--- config.mk ---
export PLATFORM = ihp-sg13g2
export DESIGN_NAME = synchronizer_filtered
export DESIGN_NICKNAME = d
export VERILOG_FILES = /design/src/rtl/synchronizer_filtered.sv
export SDC_FILE = /design/constraint.sdc
export NUM_CORES = 1
export LEC_CHECK = 0
export BUFFER_PORTS_ARGS = -buffer_cell sg13g2_buf_4
export CORE_AREA = 22 22 85 88
export CTS_BUF_LIST = sg13g2_buf_4
export DETAILED_ROUTE_END_ITERATION = 8
export DIE_AREA = 0 0 107 110
export GPL_ROUTABILITY_DRIVEN = 0
export SKIP_LAST_GASP = 1
export SLEW_MARGIN = 20
export SYNTH_ARGS = -nofsm -noshare
export SYNTH_HDL_FRONTEND = slang
export SYNTH_SLANG_ARGS = --single-unit
--- constraint.sdc ---
create_clock -name clk -period 1 [get_ports clk]
set_clock_uncertainty 0.1 [all_clocks]
set_input_delay 0.05 -clock clk [delete_from_list [all_inputs] [get_ports clk]]
set_output_delay 0.05 -clock clk [all_outputs]
set_load 0.01 [all_outputs]
--- src/rtl/synchronizer_filtered.sv ---
// Multi-flop synchronizer per channel, followed by a stability filter and registered rise/fall strobes.
// A level change captured at edge k reaches syncd after edge k+DEPTH+STABLE_CYCLES-1. There is no backpressure.
module synchronizer_filtered #(
  parameter int                DEPTH         = 2,
  parameter int                WIDTH         = 1,
  parameter int                STABLE_CYCLES = 4,
  parameter logic [WIDTH-1:0]  RESET_VALUE   = '0
) (
  input  logic             clk,
  input  logic             reset,
  input  logic [WIDTH-1:0] incoming,
  output logic [WIDTH-1:0] syncd,
  output logic [WIDTH-1:0] rise,
  output logic [WIDTH-1:0] fall,
  output logic             any_change
);

  localparam int             CW       = $clog2(STABLE_CYCLES + 1);
  localparam logic [CW-1:0]  CNT_LAST = CW'(STABLE_CYCLES - 1);

  generate
    if (DEPTH < 2 || DEPTH > 9) begin : g_bad_depth
      $error("synchronizer_filtered: DEPTH must be within 2..9");
    end
    if (WIDTH < 1) begin : g_bad_width
      $error("synchronizer_filtered: WIDTH must be at least 1");
    end
    if (STABLE_CYCLES < 1 || STABLE_CYCLES > 65535) begin : g_bad_stable
      $error("synchronizer_filtered: STABLE_CYCLES must be within 1..65535");
    end
  endgenerate

  // Stage 0 samples the async pins directly, so the whole chain is kept intact and out of IO registers.
  (* preserve, async_reg = "true", altera_attribute = "-name SYNCHRONIZER_IDENTIFICATION FORCED; -name FAST_INPUT_REGISTER OFF" *)
  logic [WIDTH-1:0] chain [DEPTH];

  logic [WIDTH-1:0] s;
  logic [WIDTH-1:0] upd;
  logic [CW-1:0]    cnt [WIDTH];

  assign s = chain[DEPTH-1];

  // A channel commits when s has disagreed with syncd on STABLE_CYCLES consecutive edges, this one included.
  always_comb begin
    upd = '0;
    for (int i = 0; i < WIDTH; i++) begin
      upd[i] = (s[i] != syncd[i]) && (cnt[i] == CNT_LAST);
    end
  end

  always_ff @(posedge clk) begin
    if (reset) begin
      for (int j = 0; j < DEPTH; j++) begin
        chain[j] <= RESET_VALUE;
      end
      for (int i = 0; i < WIDTH; i++) begin
        cnt[i] <= '0;
      end
      syncd      <= RESET_VALUE;
      rise       <= '0;
      fall       <= '0;
      any_change <= 1'b0;
    end else begin
      chain[0] <= incoming;
      for (int j = 1; j < DEPTH; j++) begin
        chain[j] <= chain[j-1];
      end
      for (int i = 0; i < WIDTH; i++) begin
        if (s[i] == syncd[i] || upd[i]) begin
          cnt[i] <= '0;
        end else begin
          cnt[i] <= cnt[i] + CW'(1);
        end
      end
      syncd      <= (syncd & ~upd) | (s & upd);
      rise       <= upd & s;
      fall       <= upd & ~s;
      any_change <= |upd;
    end
  end

endmodule
--- ihp-sg13g2_excerpts/config.mk ---
# Some lines of ihp-sg13g2/config.mk
# A value set with ?= is a default, which the design's own settings replace.
export DONT_USE_CELLS += \
sg13g2_lgcp_1 \
sg13g2_sighold \
sg13g2_slgcp_1 \
sg13g2_dfrbp_2
export IO_PLACER_V ?= Metal2
export IO_PLACER_H ?= Metal3
export MIN_ROUTING_LAYER    ?= Metal2
export MAX_ROUTING_LAYER    ?= Metal5
--- ihp-sg13g2_excerpts/tech.lef ---
# Some lines of ihp-sg13g2/lef/sg13g2_tech.lef
LAYER Metal2
  TYPE ROUTING ;
  DIRECTION VERTICAL ;
  PITCH 0.48 ;
  WIDTH 0.20 ;
END Metal2
LAYER Metal3
  TYPE ROUTING ;
  DIRECTION HORIZONTAL ;
  PITCH 0.42 ;
  WIDTH 0.20 ;
END Metal3
LAYER Metal4
  TYPE ROUTING ;
  DIRECTION VERTICAL ;
  PITCH 0.48 ;
  WIDTH 0.20 ;
END Metal4
LAYER Metal5
  TYPE ROUTING ;
  DIRECTION HORIZONTAL ;
  PITCH 0.42 ;
  WIDTH 0.20 ;
END Metal5
# Some lines of ihp-sg13g2/lef/sg13g2_stdcell.lef
SITE CoreSite
  CLASS CORE ;
  SIZE 0.48 BY 3.78 ;
END CoreSite
--- ihp-sg13g2_excerpts/setRC.tcl ---
# Some lines of ihp-sg13g2/setRC.tcl
# kohm/um and pF/um, for estimates until the routed wires are extracted.
set_layer_rc -layer Metal2 -resistance 2.53519E-03 -capacitance 1.69121E-04
set_layer_rc -layer Metal3 -resistance 1.54329E-03 -capacitance 1.82832E-04
set_layer_rc -layer Metal4 -resistance 6.31424E-04 -capacitance 1.66454E-04
set_layer_rc -layer Metal5 -resistance 6.84051E-04 -capacitance 8.57431E-05
set_wire_rc -signal -resistance 2.07259E-03 -capacitance 1.73072E-04
set_wire_rc -clock -resistance 2.48603E-03 -capacitance 1.44812E-04
--- ihp-sg13g2_excerpts/cells.lib ---
/* Excerpt of the cell library that the flow read, with its values unchanged. Cells: for some kinds
   of gate, the type with the most total area after synthesis of run 1. It also covers part of the
   worst setup path after layout of run 1. Delay tables are given for some arcs of that path, cut to
   the rows and columns near its slews and loads. Further tables are examples, with their first few
   index points only. Other cells, attributes and tables are omitted. */
/* ihp-sg13g2/lib/sg13g2_stdcell_typ_1p20V_25C.lib */
library (sg13g2_stdcell_typ_1p20V_25C) {
  delay_model : table_lookup;
  capacitive_load_unit (1,pf);
  leakage_power_unit : "1pW";
  time_unit : "1ns";
  voltage_unit : "1V";
  input_threshold_pct_fall : 50;
  input_threshold_pct_rise : 50;
  nom_temperature : 25;
  nom_voltage : 1.2;
  output_threshold_pct_fall : 50;
  output_threshold_pct_rise : 50;
  slew_lower_threshold_pct_fall : 20;
  slew_lower_threshold_pct_rise : 20;
  slew_upper_threshold_pct_fall : 80;
  slew_upper_threshold_pct_rise : 80;
  operating_conditions (sg13g2_stdcell_typ_1p20V_25C) {
    process : 1;
    temperature : 25;
    voltage : 1.2;
  }
  lu_table_template (TIMING_DELAY_7x7ds1) {
    variable_1 : input_net_transition;
    variable_2 : total_output_net_capacitance;
  }
  power_lut_template (passive_POWER_7x1ds1) {
    variable_1 : input_transition_time;
  }
  cell (sg13g2_buf_4) {
    area : 14.5152;
    pin (X) {
      direction : "output";
      function : "A";
      timing () {
        related_pin : "A";
        timing_sense : positive_unate;
        timing_type : combinational;
        cell_fall (TIMING_DELAY_7x7ds1) {
          index_1 ("0.0186, 0.0966");
          index_2 ("0.001, 0.0936");
          values ( \
            "0.0624446, 0.126646", \
            "0.0998451, 0.165055" \
          );
        }
      }
    }
    pin (A) {
      direction : "input";
      capacitance : 0.00370215;
    }
  }
  cell (sg13g2_dfrbpq_1) {
    area : 48.9888;
    cell_leakage_power : 510.516;
    pin (Q) {
      direction : "output";
      function : "IQ";
    }
    pin (CLK) {
      direction : "input";
      capacitance : 0.00276968;
      internal_power () {
        rise_power (passive_POWER_7x1ds1) {
          index_1 ("0.0186, 0.0966, 0.174");
          values ( \
            "0.0110468, 0.0106605, 0.0106869" \
          );
        }
      }
    }
    pin (D) {
      direction : "input";
      capacitance : 0.00141962;
    }
    pin (RESET_B) {
      direction : "input";
      capacitance : 0.00508666;
    }
    ff (IQ,IQN) {
      clear : "RESET_B'";
      clocked_on : "CLK";
      next_state : "D";
    }
  }
  cell (sg13g2_dlygate4sd3_1) {
    area : 16.3296;
    pin (X) {
      direction : "output";
      function : "A";
      timing () {
        related_pin : "A";
        timing_sense : positive_unate;
        timing_type : combinational;
        cell_rise (TIMING_DELAY_7x7ds1) {
          index_1 ("0.0186, 0.0966");
          index_2 ("0.001, 0.0234");
          values ( \
            "0.345051, 0.422955", \
            "0.385669, 0.463611" \
          );
        }
        cell_fall (TIMING_DELAY_7x7ds1) {
          index_1 ("0.0186, 0.0966");
          index_2 ("0.001, 0.0234");
          values ( \
            "0.35893, 0.437052", \
            "0.402075, 0.480173" \
          );
        }
      }
    }
    pin (A) {
      direction : "input";
      capacitance : 0.00150175;
    }
  }
  cell (sg13g2_inv_1) {
    area : 5.4432;
    cell_leakage_power : 63.0032;
    pin (Y) {
      direction : "output";
      function : "!(A)";
    }
    pin (A) {
      direction : "input";
      capacitance : 0.00286745;
    }
  }
  cell (sg13g2_mux2_1) {
    area : 18.144;
    cell_leakage_power : 246.339;
    pin (X) {
      direction : "output";
      function : "(!S*A0)+(S*A1)";
    }
    pin (A0) {
      direction : "input";
      capacitance : 0.00278055;
    }
    pin (A1) {
      direction : "input";
      capacitance : 0.00288461;
    }
    pin (S) {
      direction : "input";
      capacitance : 0.00505031;
    }
  }
  cell (sg13g2_nor2b_1) {
    area : 9.072;
    cell_leakage_power : 130.258;
    pin (Y) {
      direction : "output";
      function : "!(A+!B_N)";
      timing () {
        related_pin : "A";
        timing_sense : negative_unate;
        timing_type : combinational;
        cell_rise (TIMING_DELAY_7x7ds1) {
          index_1 ("0.0186, 0.0966");
          index_2 ("0.001, 0.0234");
          values ( \
            "0.035322, 0.168088", \
            "0.0582541, 0.20336" \
          );
        }
      }
    }
    pin (A) {
      direction : "input";
      capacitance : 0.00292348;
    }
    pin (B_N) {
      direction : "input";
      capacitance : 0.00226593;
    }
  }
  cell (sg13g2_xnor2_1) {
    area : 14.5152;
    cell_leakage_power : 194.767;
    pin (Y) {
      direction : "output";
      function : "!(A^B)";
    }
    pin (A) {
      direction : "input";
      capacitance : 0.00562179;
    }
    pin (B) {
      direction : "input";
      capacitance : 0.00508831;
    }
  }
}
The excerpt's cells in the synthesized netlist of run 1.
Instances and area: dfrbpq_1 (count 9, area 440.9 um^2); nor2b_1 (count 4, area 36.3 um^2); xnor2_1 (count 2, area 29.0 um^2); mux2_1 (count 1, area 18.1 um^2); inv_1 (count 3, area 16.3 um^2); types not in the excerpt (6) (count 10, area 96.2 um^2); total (count 29, area 636.9 um^2).

Worst setup path after layout of run 1, arc by arc. Extracted parasitics: loads include the wires, and delays are computed at the effective capacitance, not at the whole load.

Path type: input to register. Arrival at the input port: 0.0500 ns.

Arc by arc: dlygate4sd3_1 (arc A to X, edge in and out fall to fall, wire delay to the input 0.0000 ns, input transition 0.0000 ns, fanout 1, load capacitance 0.0039 pF, arc delay 0.3588 ns, arrival at the output 0.4088 ns); buf_4 (arc A to X, edge in and out fall to fall, wire delay to the input 0.0000 ns, input transition 0.0394 ns, fanout 5, load capacitance 0.0214 pF, arc delay 0.0865 ns, arrival at the output 0.4953 ns); nor2b_1 (arc A to Y, edge in and out fall to rise, wire delay to the input 0.0002 ns, input transition 0.0308 ns, fanout 1, load capacitance 0.0024 pF, arc delay 0.0476 ns, arrival at the output 0.5431 ns); dlygate4sd3_1 (arc A to X, edge in and out rise to rise, wire delay to the input 0.0000 ns, input transition 0.0409 ns, fanout 1, load capacitance 0.0022 pF, arc delay 0.3607 ns, arrival at the output 0.9038 ns).

Arrival time: 0.9038 ns. Required time: 0.9514 ns. Slack: 0.0475 ns.

==> results of run 1 <==
==> area by class of cell <==
class / count / area [µm²]
fillers: 296 / 3177
flip-flops and latches: 9 / 440.9
multi-input cells: 15 / 165.1
repair buffers: 9 / 127.0
tie cells: 9 / 65.32
clock buffers: 3 / 43.55
inverters: 3 / 16.33
clock inverters: 1 / 5.443
==> final timing paths <==
kind,startpoint,endpoint,slack (ns),depth (start not counted)
worst min register to register,chain[0][0],chain[0][1],0.16,1
worst max-delay path,reset,chain[0][0],0.05,4
worst min-delay path,chain[0][0],chain[0][1],0.16,1
worst max register to register,cnt[0][0],syncd,0.22,2
==> Yosys cell counts, drive strengths merged <==
library cell  count  area (µm²)
xnor2             2       29.03
nor2b             4       36.29
nor3              3       27.22
nand3b            1       12.70
dfrbpq            9       440.9
buf               1       7.258
inv               3       16.33
tiehi             1       7.258
nor4              3       32.66
and2              1       9.072
mux2              1       18.14
==> metal layers <==
layer | vias to the layer above | global-route usage | share of wire
Metal5 | - | 0 | 0
Metal4 | 0 | 0 | 0.012
Metal3 | 3 | 0.02325 | 0.51
Metal2 | 73 | 0.02492 | 0.47
Metal1 | 133 | - | -
==> critical path, stage by stage <==
cell and delay, ns:
dlygate4sd3_1 0.36, buf_4 0.09, nor2b_1 0.05, dlygate4sd3_1 0.36
==> sequential cells by signal, summed over array words and instances, names as in the netlist <==
register and count:
syncd 1, chain 2, cnt 3, any_change 1
fall 1, rise 1
==> kinds of logic after synthesis <==
family,after synthesis
and+or+nand+nor,12
other,1
muxes,1
buffers and inverters,4
xor gates and xnor gates,2
DFF,9
==> through the flow <==
step | area, µm² | util
after CTS | 863.7 | 0.2137
after floorplan | 694.9 | -
after detailed placement | 782.0 | 0.1935
after global placement | 782.0 | 0.1935
final | 863.7 | 0.2137
after global routing | 863.7 | 0.2137
==> power breakdown <==
group          switching (µW)  internal [µW]  total [µW]
sequential               1.68            491         493
combinational            9.33           11.8        21.1
clock                    77.7            113         191
total                    88.7            616         705
==> placed cells by master, fill, tap and decap left out, drive strengths merged <==
master	synthesis	layout
buf	1	10
inv	3	4
mux2	1	1
nor3	3	3
and2	1	1
nand3b	1	1
tiehi	1	9
nor4	3	3
dlygate4sd3	0	2
dfrbpq	9	9
xnor2	2	2
nor2b	4	4
==> results.cfg, run 1 <==
[outcome]
status = finished clean

[floorplanning]
die_w_um = 107
boundaryPins = 7
die_h_um = 110
rows = 17
core_um2 = 4041
die-area_um2 = 11770
num_tap_cells = 0
initial_core_util = 0.1576

[clock_network]
cts_buffers = 3
cts_tree = built
clock_sinks = 9
cts_setup_buffers = 0
clockBufferDepth = 2
clockRootBuffer = buf_4
htreeDepth = 1
path_clk_slew_ns = 0.04
cts_resized = 0
ctsHoldBuffers = 2
clk_latency_ns = 0.17

[sta]
hold_violations = 0
setup_viol = 0
rsz0062_at_grt = false
slew_viol_final = 0
period_needed_ns = 0.9525
whs_ns = 0.1587
max_freq_ghz = 1.050
fin_crit_sh = 0.9525
maxSlewHeadroom = 0.9330
drv_fanout = 0
worst_pin_slew_ns = 0.1680
tns_ns = 0
fin_ws_ns = 0.04751

[place]
port_buffers = 6
pre_cts_ws_ns = 0.2275
hpwlAfterDp_um = 660.8
placedCellCount = 43

[synthesis]
syn_area_um2 = 636.9
synth_comb_area_leader = simple AND/OR/NAND/NOR gates
seq_area_frac_synth = 0.6923
ys_warn_count = 1
netlist_instances = 29
syn_avg_cell_area_um2 = 21.96
ys_ff_latch = 9
yosysUniqueCellTypes = 11
synth-simple-area-share = 0.1852
synth_compound_area_frac = 0
synthMuxAreaShare = 0.02849
synth_xor_area_frac = 0.04558

[global_route]
grt_max_degree = 7
antenna_found_initial = 0
grt_pass1_wl_um = 1281
grt_overflow = 0
grt_pass1_vias = 214
grt.total_usage = 0.01204

[critical_path]
critical_path_class = input pin to flop
arrival_ns = 0.90
start_kind = input pin
cp-end-kind = flop
required_ns = 0.95
cp_max_fo = 5

[layout]
synthToLayoutAreaGrowth_pct = 35.61
drive_gt1_frac = 0.1837
diodes = 0
fin_cells = 49
fin_nets = 53

[detailed_routing]
wl_metal3_um = 435
drtIter0Drc = 23
drcViolationCount = 0
ant_nets = 0
firstDrtPassIters = 2
vias = 209
dr_wl_metal4_um = 10
drt_wl_total_um = 845
wl_per_cell_um = 17.24
wl_metal2_um = 399
vias_per_cell = 4.265

[hold_path]
min_path_type = flop to flop

[power]
leakage_uw = 0.1999
power.density_nw_per_um2 = 816.1
power_uw = 704.8
ir_drop_v = 0.004146

[job]
cap_violations = 0
Note: power is estimated with default switching activity, not from simulation.
==> run 2, diff against run 1 <==
- MAX_ROUTING_LAYER: not set -> Metal4
==> results.cfg, run 2 (synthesis results as in run 1) <==
[floorplanning]
initial_core_util = 0.1576
num_tap_cells = 0
core_um2 = 4041
die_w_um = 107
rows = 17
die_h_um = 110
boundaryPins = 7
die-area_um2 = 11770

[power]
combPwrFrac = 0.030
p_sw_frac = 0.1254
switchingPower_uw = 88.35
power.density_nw_per_um2 = 815.7
ir_drop_v = 0.004146
intPower_uw = 615.9
p_clk_frac = 0.270
leakage_uw = 0.1999
p_seq_frac = 0.700

[critical_path]
worst_path_most_repeated_cell = dlygate4sd3_1
start_kind = input pin
crit_slowest_cell = dlygate4sd3_1
arrival_ns = 0.90
cp-end-kind = flop
critical_path_class = input pin to flop
cp_cell_sequence = dlygate4sd3_1 -> buf_4 -> nor2b_1 -> dlygate4sd3_1
cp_max_fo = 5
cpPeakStageDelay_ns = 0.36
required_ns = 0.95

[sta]
hold_violations = 0
worst_pin_slew_ns = 0.1680
slew_viol_final = 0
fin_ws_ns = 0.04754
tns_ns = 0
period_needed_ns = 0.9525
rsz0062_at_grt = false
drv_fanout = 0
max_freq_ghz = 1.050
fin_crit_sh = 0.9525
whs_ns = 0.1587
setup_viol = 0
maxSlewHeadroom = 0.9330

[detailed_routing]
firstDrtPassIters = 2
drcViolationCount = 0
drtIter0Drc = 19
vias_per_cell = 4.224
ant_nets = 0
vias = 207
wl_per_cell_um = 17.16
drt_wl_total_um = 841

[place]
dpl-instance-area_um2 = 782.0
hpwlAfterDp_um = 660.8
placedCellCount = 43
port_buffers = 6
pre_cts_ws_ns = 0.2275

[layout]
fillers = 296
top_regs = cnt (3), chain (2)
drive_gt1_frac = 0.1837
finalInstanceArea_um2 = 863.7
fin_cells = 49
largest-register = cnt
fin_nets = 53
diodes = 0
synthToLayoutAreaGrowth_pct = 35.61
final_cell_mix = dfrbpq_1, tiehi, buf_4, inv_1, nor2b_1
largest_register_ffs = 3

[global_route]
grt_pass1_wl_um = 1281
grt_overflow = 0
grt_max_degree = 7
grt.total_usage = 0.01667
antenna_found_initial = 0
grt_pass1_vias = 214

[clock_network]
htreeDepth = 1
clk_latency_ns = 0.17
cts_tree = built
clock_sinks = 9
cts_buffers = 3
clockBufferDepth = 2
cts_resized = 0
path_clk_slew_ns = 0.04
clockRootBuffer = buf_4

[job]
cap_violations = 0

[hold_path]
min_path_type = flop to flop

[outcome]
status = finished clean
==> run 2: cell counts in the layout (fill, tap and decap cells not counted) <==
Identical to the previous run, type by type.
==> run 2: layout make-up <==
class,instances,area (µm²),area share
Sequential cell,9,440.9,0.5105
Tie cell,9,65.32,0.07563
Clock buffer,3,43.55,0.05042
Timing Repair Buffer,9,127.0,0.1471
Inverter,3,16.33,0.01891
Clock inverter,1,5.443,0.006303
Multi-Input combinational cell,15,165.1,0.1912
==> run 2: repair_timing <==
action	in CTS	in global routing
endpoints found under the hold margin	4	0
hold buffers	2	0
setup buffers	0	0
==> run 2: power by group through the flow <==
stage               clock network [µW]  logic (µW)  registers (µW)
global placement                     0        15.7             498
detailed placement                   0        16.3             498
CTS                                200        21.0             493
finish                             190        21.1             493
global route                       215        23.5             493
floorplan                            0        10.7             498
==> run 2: worst max-delay path, delay by kind of cell <==
family | cells | cell delay [ns]
buffers and inverters | 3 | 0.81
AND/OR/NAND/NOR | 1 | 0.05
==> run 2: per-stage QoR <==
stage,util,power (µW)
finish,0.2137,704.5
global route,0.2137,731.2
CTS,0.2137,713.5
detailed placement,0.1935,514.7
global placement,0.1935,514.1
floorplan,-,508.8
==> run 2: path summary, 6_finish.rpt <==
kind	from	cells after the start	slack, ns	endpoint
hold reg to reg	chain[0][0]	1	0.16	chain[0][1]
setup / recovery	reset	4	0.05	chain[0][0]
setup reg to reg	cnt[0][0]	2	0.22	syncd
hold / removal	chain[0][0]	1	0.16	chain[0][1]
==> run 2: routing by layer <==
metal | wire length [µm] | GRT usage
Metal2 | 398 | 0.02492
Metal4 | 10 | 0
Metal3 | 433 | 0.02325
Metal5 | 0 | -
==> run 3, diff against run 2 <==
- BUFFER_PORTS_ARGS: -buffer_cell sg13g2_buf_4 -> -buffer_cell sg13g2_buf_2
==> results.cfg, run 3 (synthesis results as in run 1) <==
[outcome]
status = finished clean

[power]
power_uw = 701.3
leakage_uw = 0.2020
ir_drop_v = 0.001845
power.density_nw_per_um2 = 843.9

[critical_path]
crit_buf_inv = 3
cp_cell_sequence = dlygate4sd3_1 -> buf_2 -> buf_1 -> nor2b_1 -> mux2_1
r2r-start = cnt[0][0]
path_delay_family = buffers and inverters
start_kind = input pin
cp-end-kind = flop
reg2reg_setup_slack_ns = 0.21
crit_slowest_cell = dlygate4sd3_1
arrival_ns = 0.81
critical_path_class = input pin to flop
rr_worst_depth = 2
cp_max_fo = 7
worstReg2RegEnd = syncd
required_ns = 0.95
cpPeakStageDelay_ns = 0.36

[sta]
worst_pin_slew_ns = 0.1760
hold_violations = 0
slew_viol_final = 0
max_freq_ghz = 1.155
period_needed_ns = 0.8657
tns_ns = 0
setup_viol = 0
fin_crit_sh = 0.8657
drv_fanout = 0
rsz0062_at_grt = false
maxSlewHeadroom = 0.9298

[hold_path]
hold_path_end = chain[0][1]
min_path_type = flop to flop
hold_depth = 1
worstHoldStart = chain[0][0]

[clock_network]
cts_tree = built
path_clk_slew_ns = 0.04
cts_buffers = 3
clockBufferDepth = 2
clock_sinks = 9
clk_latency_ns = 0.16
htreeDepth = 1
cts_setup_buffers = 0
clockRootBuffer = buf_4

[detailed_routing]
wl_per_cell_um = 16.08
drtIter0Drc = 17
drcViolationCount = 0
vias = 219
firstDrtPassIters = 3
ant_nets = 0
drt_wl_total_um = 788
vias_per_cell = 4.469

[global_route]
grt_max_degree = 8
grt_pass1_wl_um = 1396
grt.total_usage = 0.01730
antenna_found_initial = 0
grt_overflow = 0
grt_pass1_vias = 233

[layout]
top_regs = cnt (3), chain (2)
largest_register_ffs = 3
synthToLayoutAreaGrowth_pct = 30.48
diodes = 0
drive_gt1_frac = 0.1837
fin_nets = 53
largest-register = cnt
final_cell_mix = dfrbpq_1, tiehi, buf_2, inv_1, nor2b_1

[floorplanning]
die_h_um = 110
rows = 17
die-area_um2 = 11770
initial_core_util = 0.1576
core_um2 = 4041
boundaryPins = 7
die_w_um = 107
num_tap_cells = 0

[place]
port_buffers = 6

[job]
cap_violations = 0
[run 3: cell types whose count changed in the layout (fill, tap and decap cells not counted)]
cell   delta
buf_2     +6
buf_4     -6
[run 3: worst max-delay path by stage]
stage,startpoint,endpoint,slack [ns],depth (start not counted)
floorplan,cnt[0][0],syncd,0.29,2
detailed placement,cnt[0][0],syncd,0.21,2
global route,reset,syncd,0.06,5
finish,reset,syncd,0.13,5
CTS,reset,syncd,0.13,5
global placement,cnt[0][0],syncd,0.24,2
[run 3: what timing repair did]
item | in CTS | in global routing
resized for setup | 0 | 0
hold endpoints to repair | 3 | 0
hold buffers | 2 | 0
setup endpoints to repair | 0 | 0
[run 3: power breakdown]
part           internal (µW)  total (µW)  switching (µW)
clock network            113         188            75.3
logic                   10.1        19.9            9.80
registers                491         493            1.76
total                    614         701            86.9
[run 3: stage by stage]
stage               instances  hold WS, ns  instance area, µm²  utilization  setup slack [ns]
floorplan                  37      0.04013               694.9            -            0.2874
global placement           43      0.09548               749.3       0.1855            0.2405
detailed placement         43      0.09469               749.3       0.1855            0.2132
CTS                        49       0.1577               831.0       0.2057            0.1315
global route               49       0.1847               831.0       0.2057           0.06376
finish                     49       0.1578               831.0       0.2057            0.1343
[run 3: worst register-to-register path: cells and delay by family (launching register included)]
| kind | cells | stage delay (ns) |
|---|---|---|
| flops | 1 | 0.21 |
| simple gates | 1 | 0.19 |
| mux | 1 | 0.18 |
[run 3: metal layers]
layer   GRT usage  wire length [µm]  share of wire
Metal2    0.02614               341           0.43
Metal3    0.02389               447           0.57
Metal4          0                 0              0
Metal5          -                 0              0
[run 3: area by class of cell]
class                      count  area (µm²)
clock buffer                   3       43.55
clock inverter                 1       5.443
fill                         294        3210
inverter                       3       16.33
multi-input combinational     15       165.1
sequential                     9       440.9
tie                            9       65.32
timing repair buffer           9       94.35
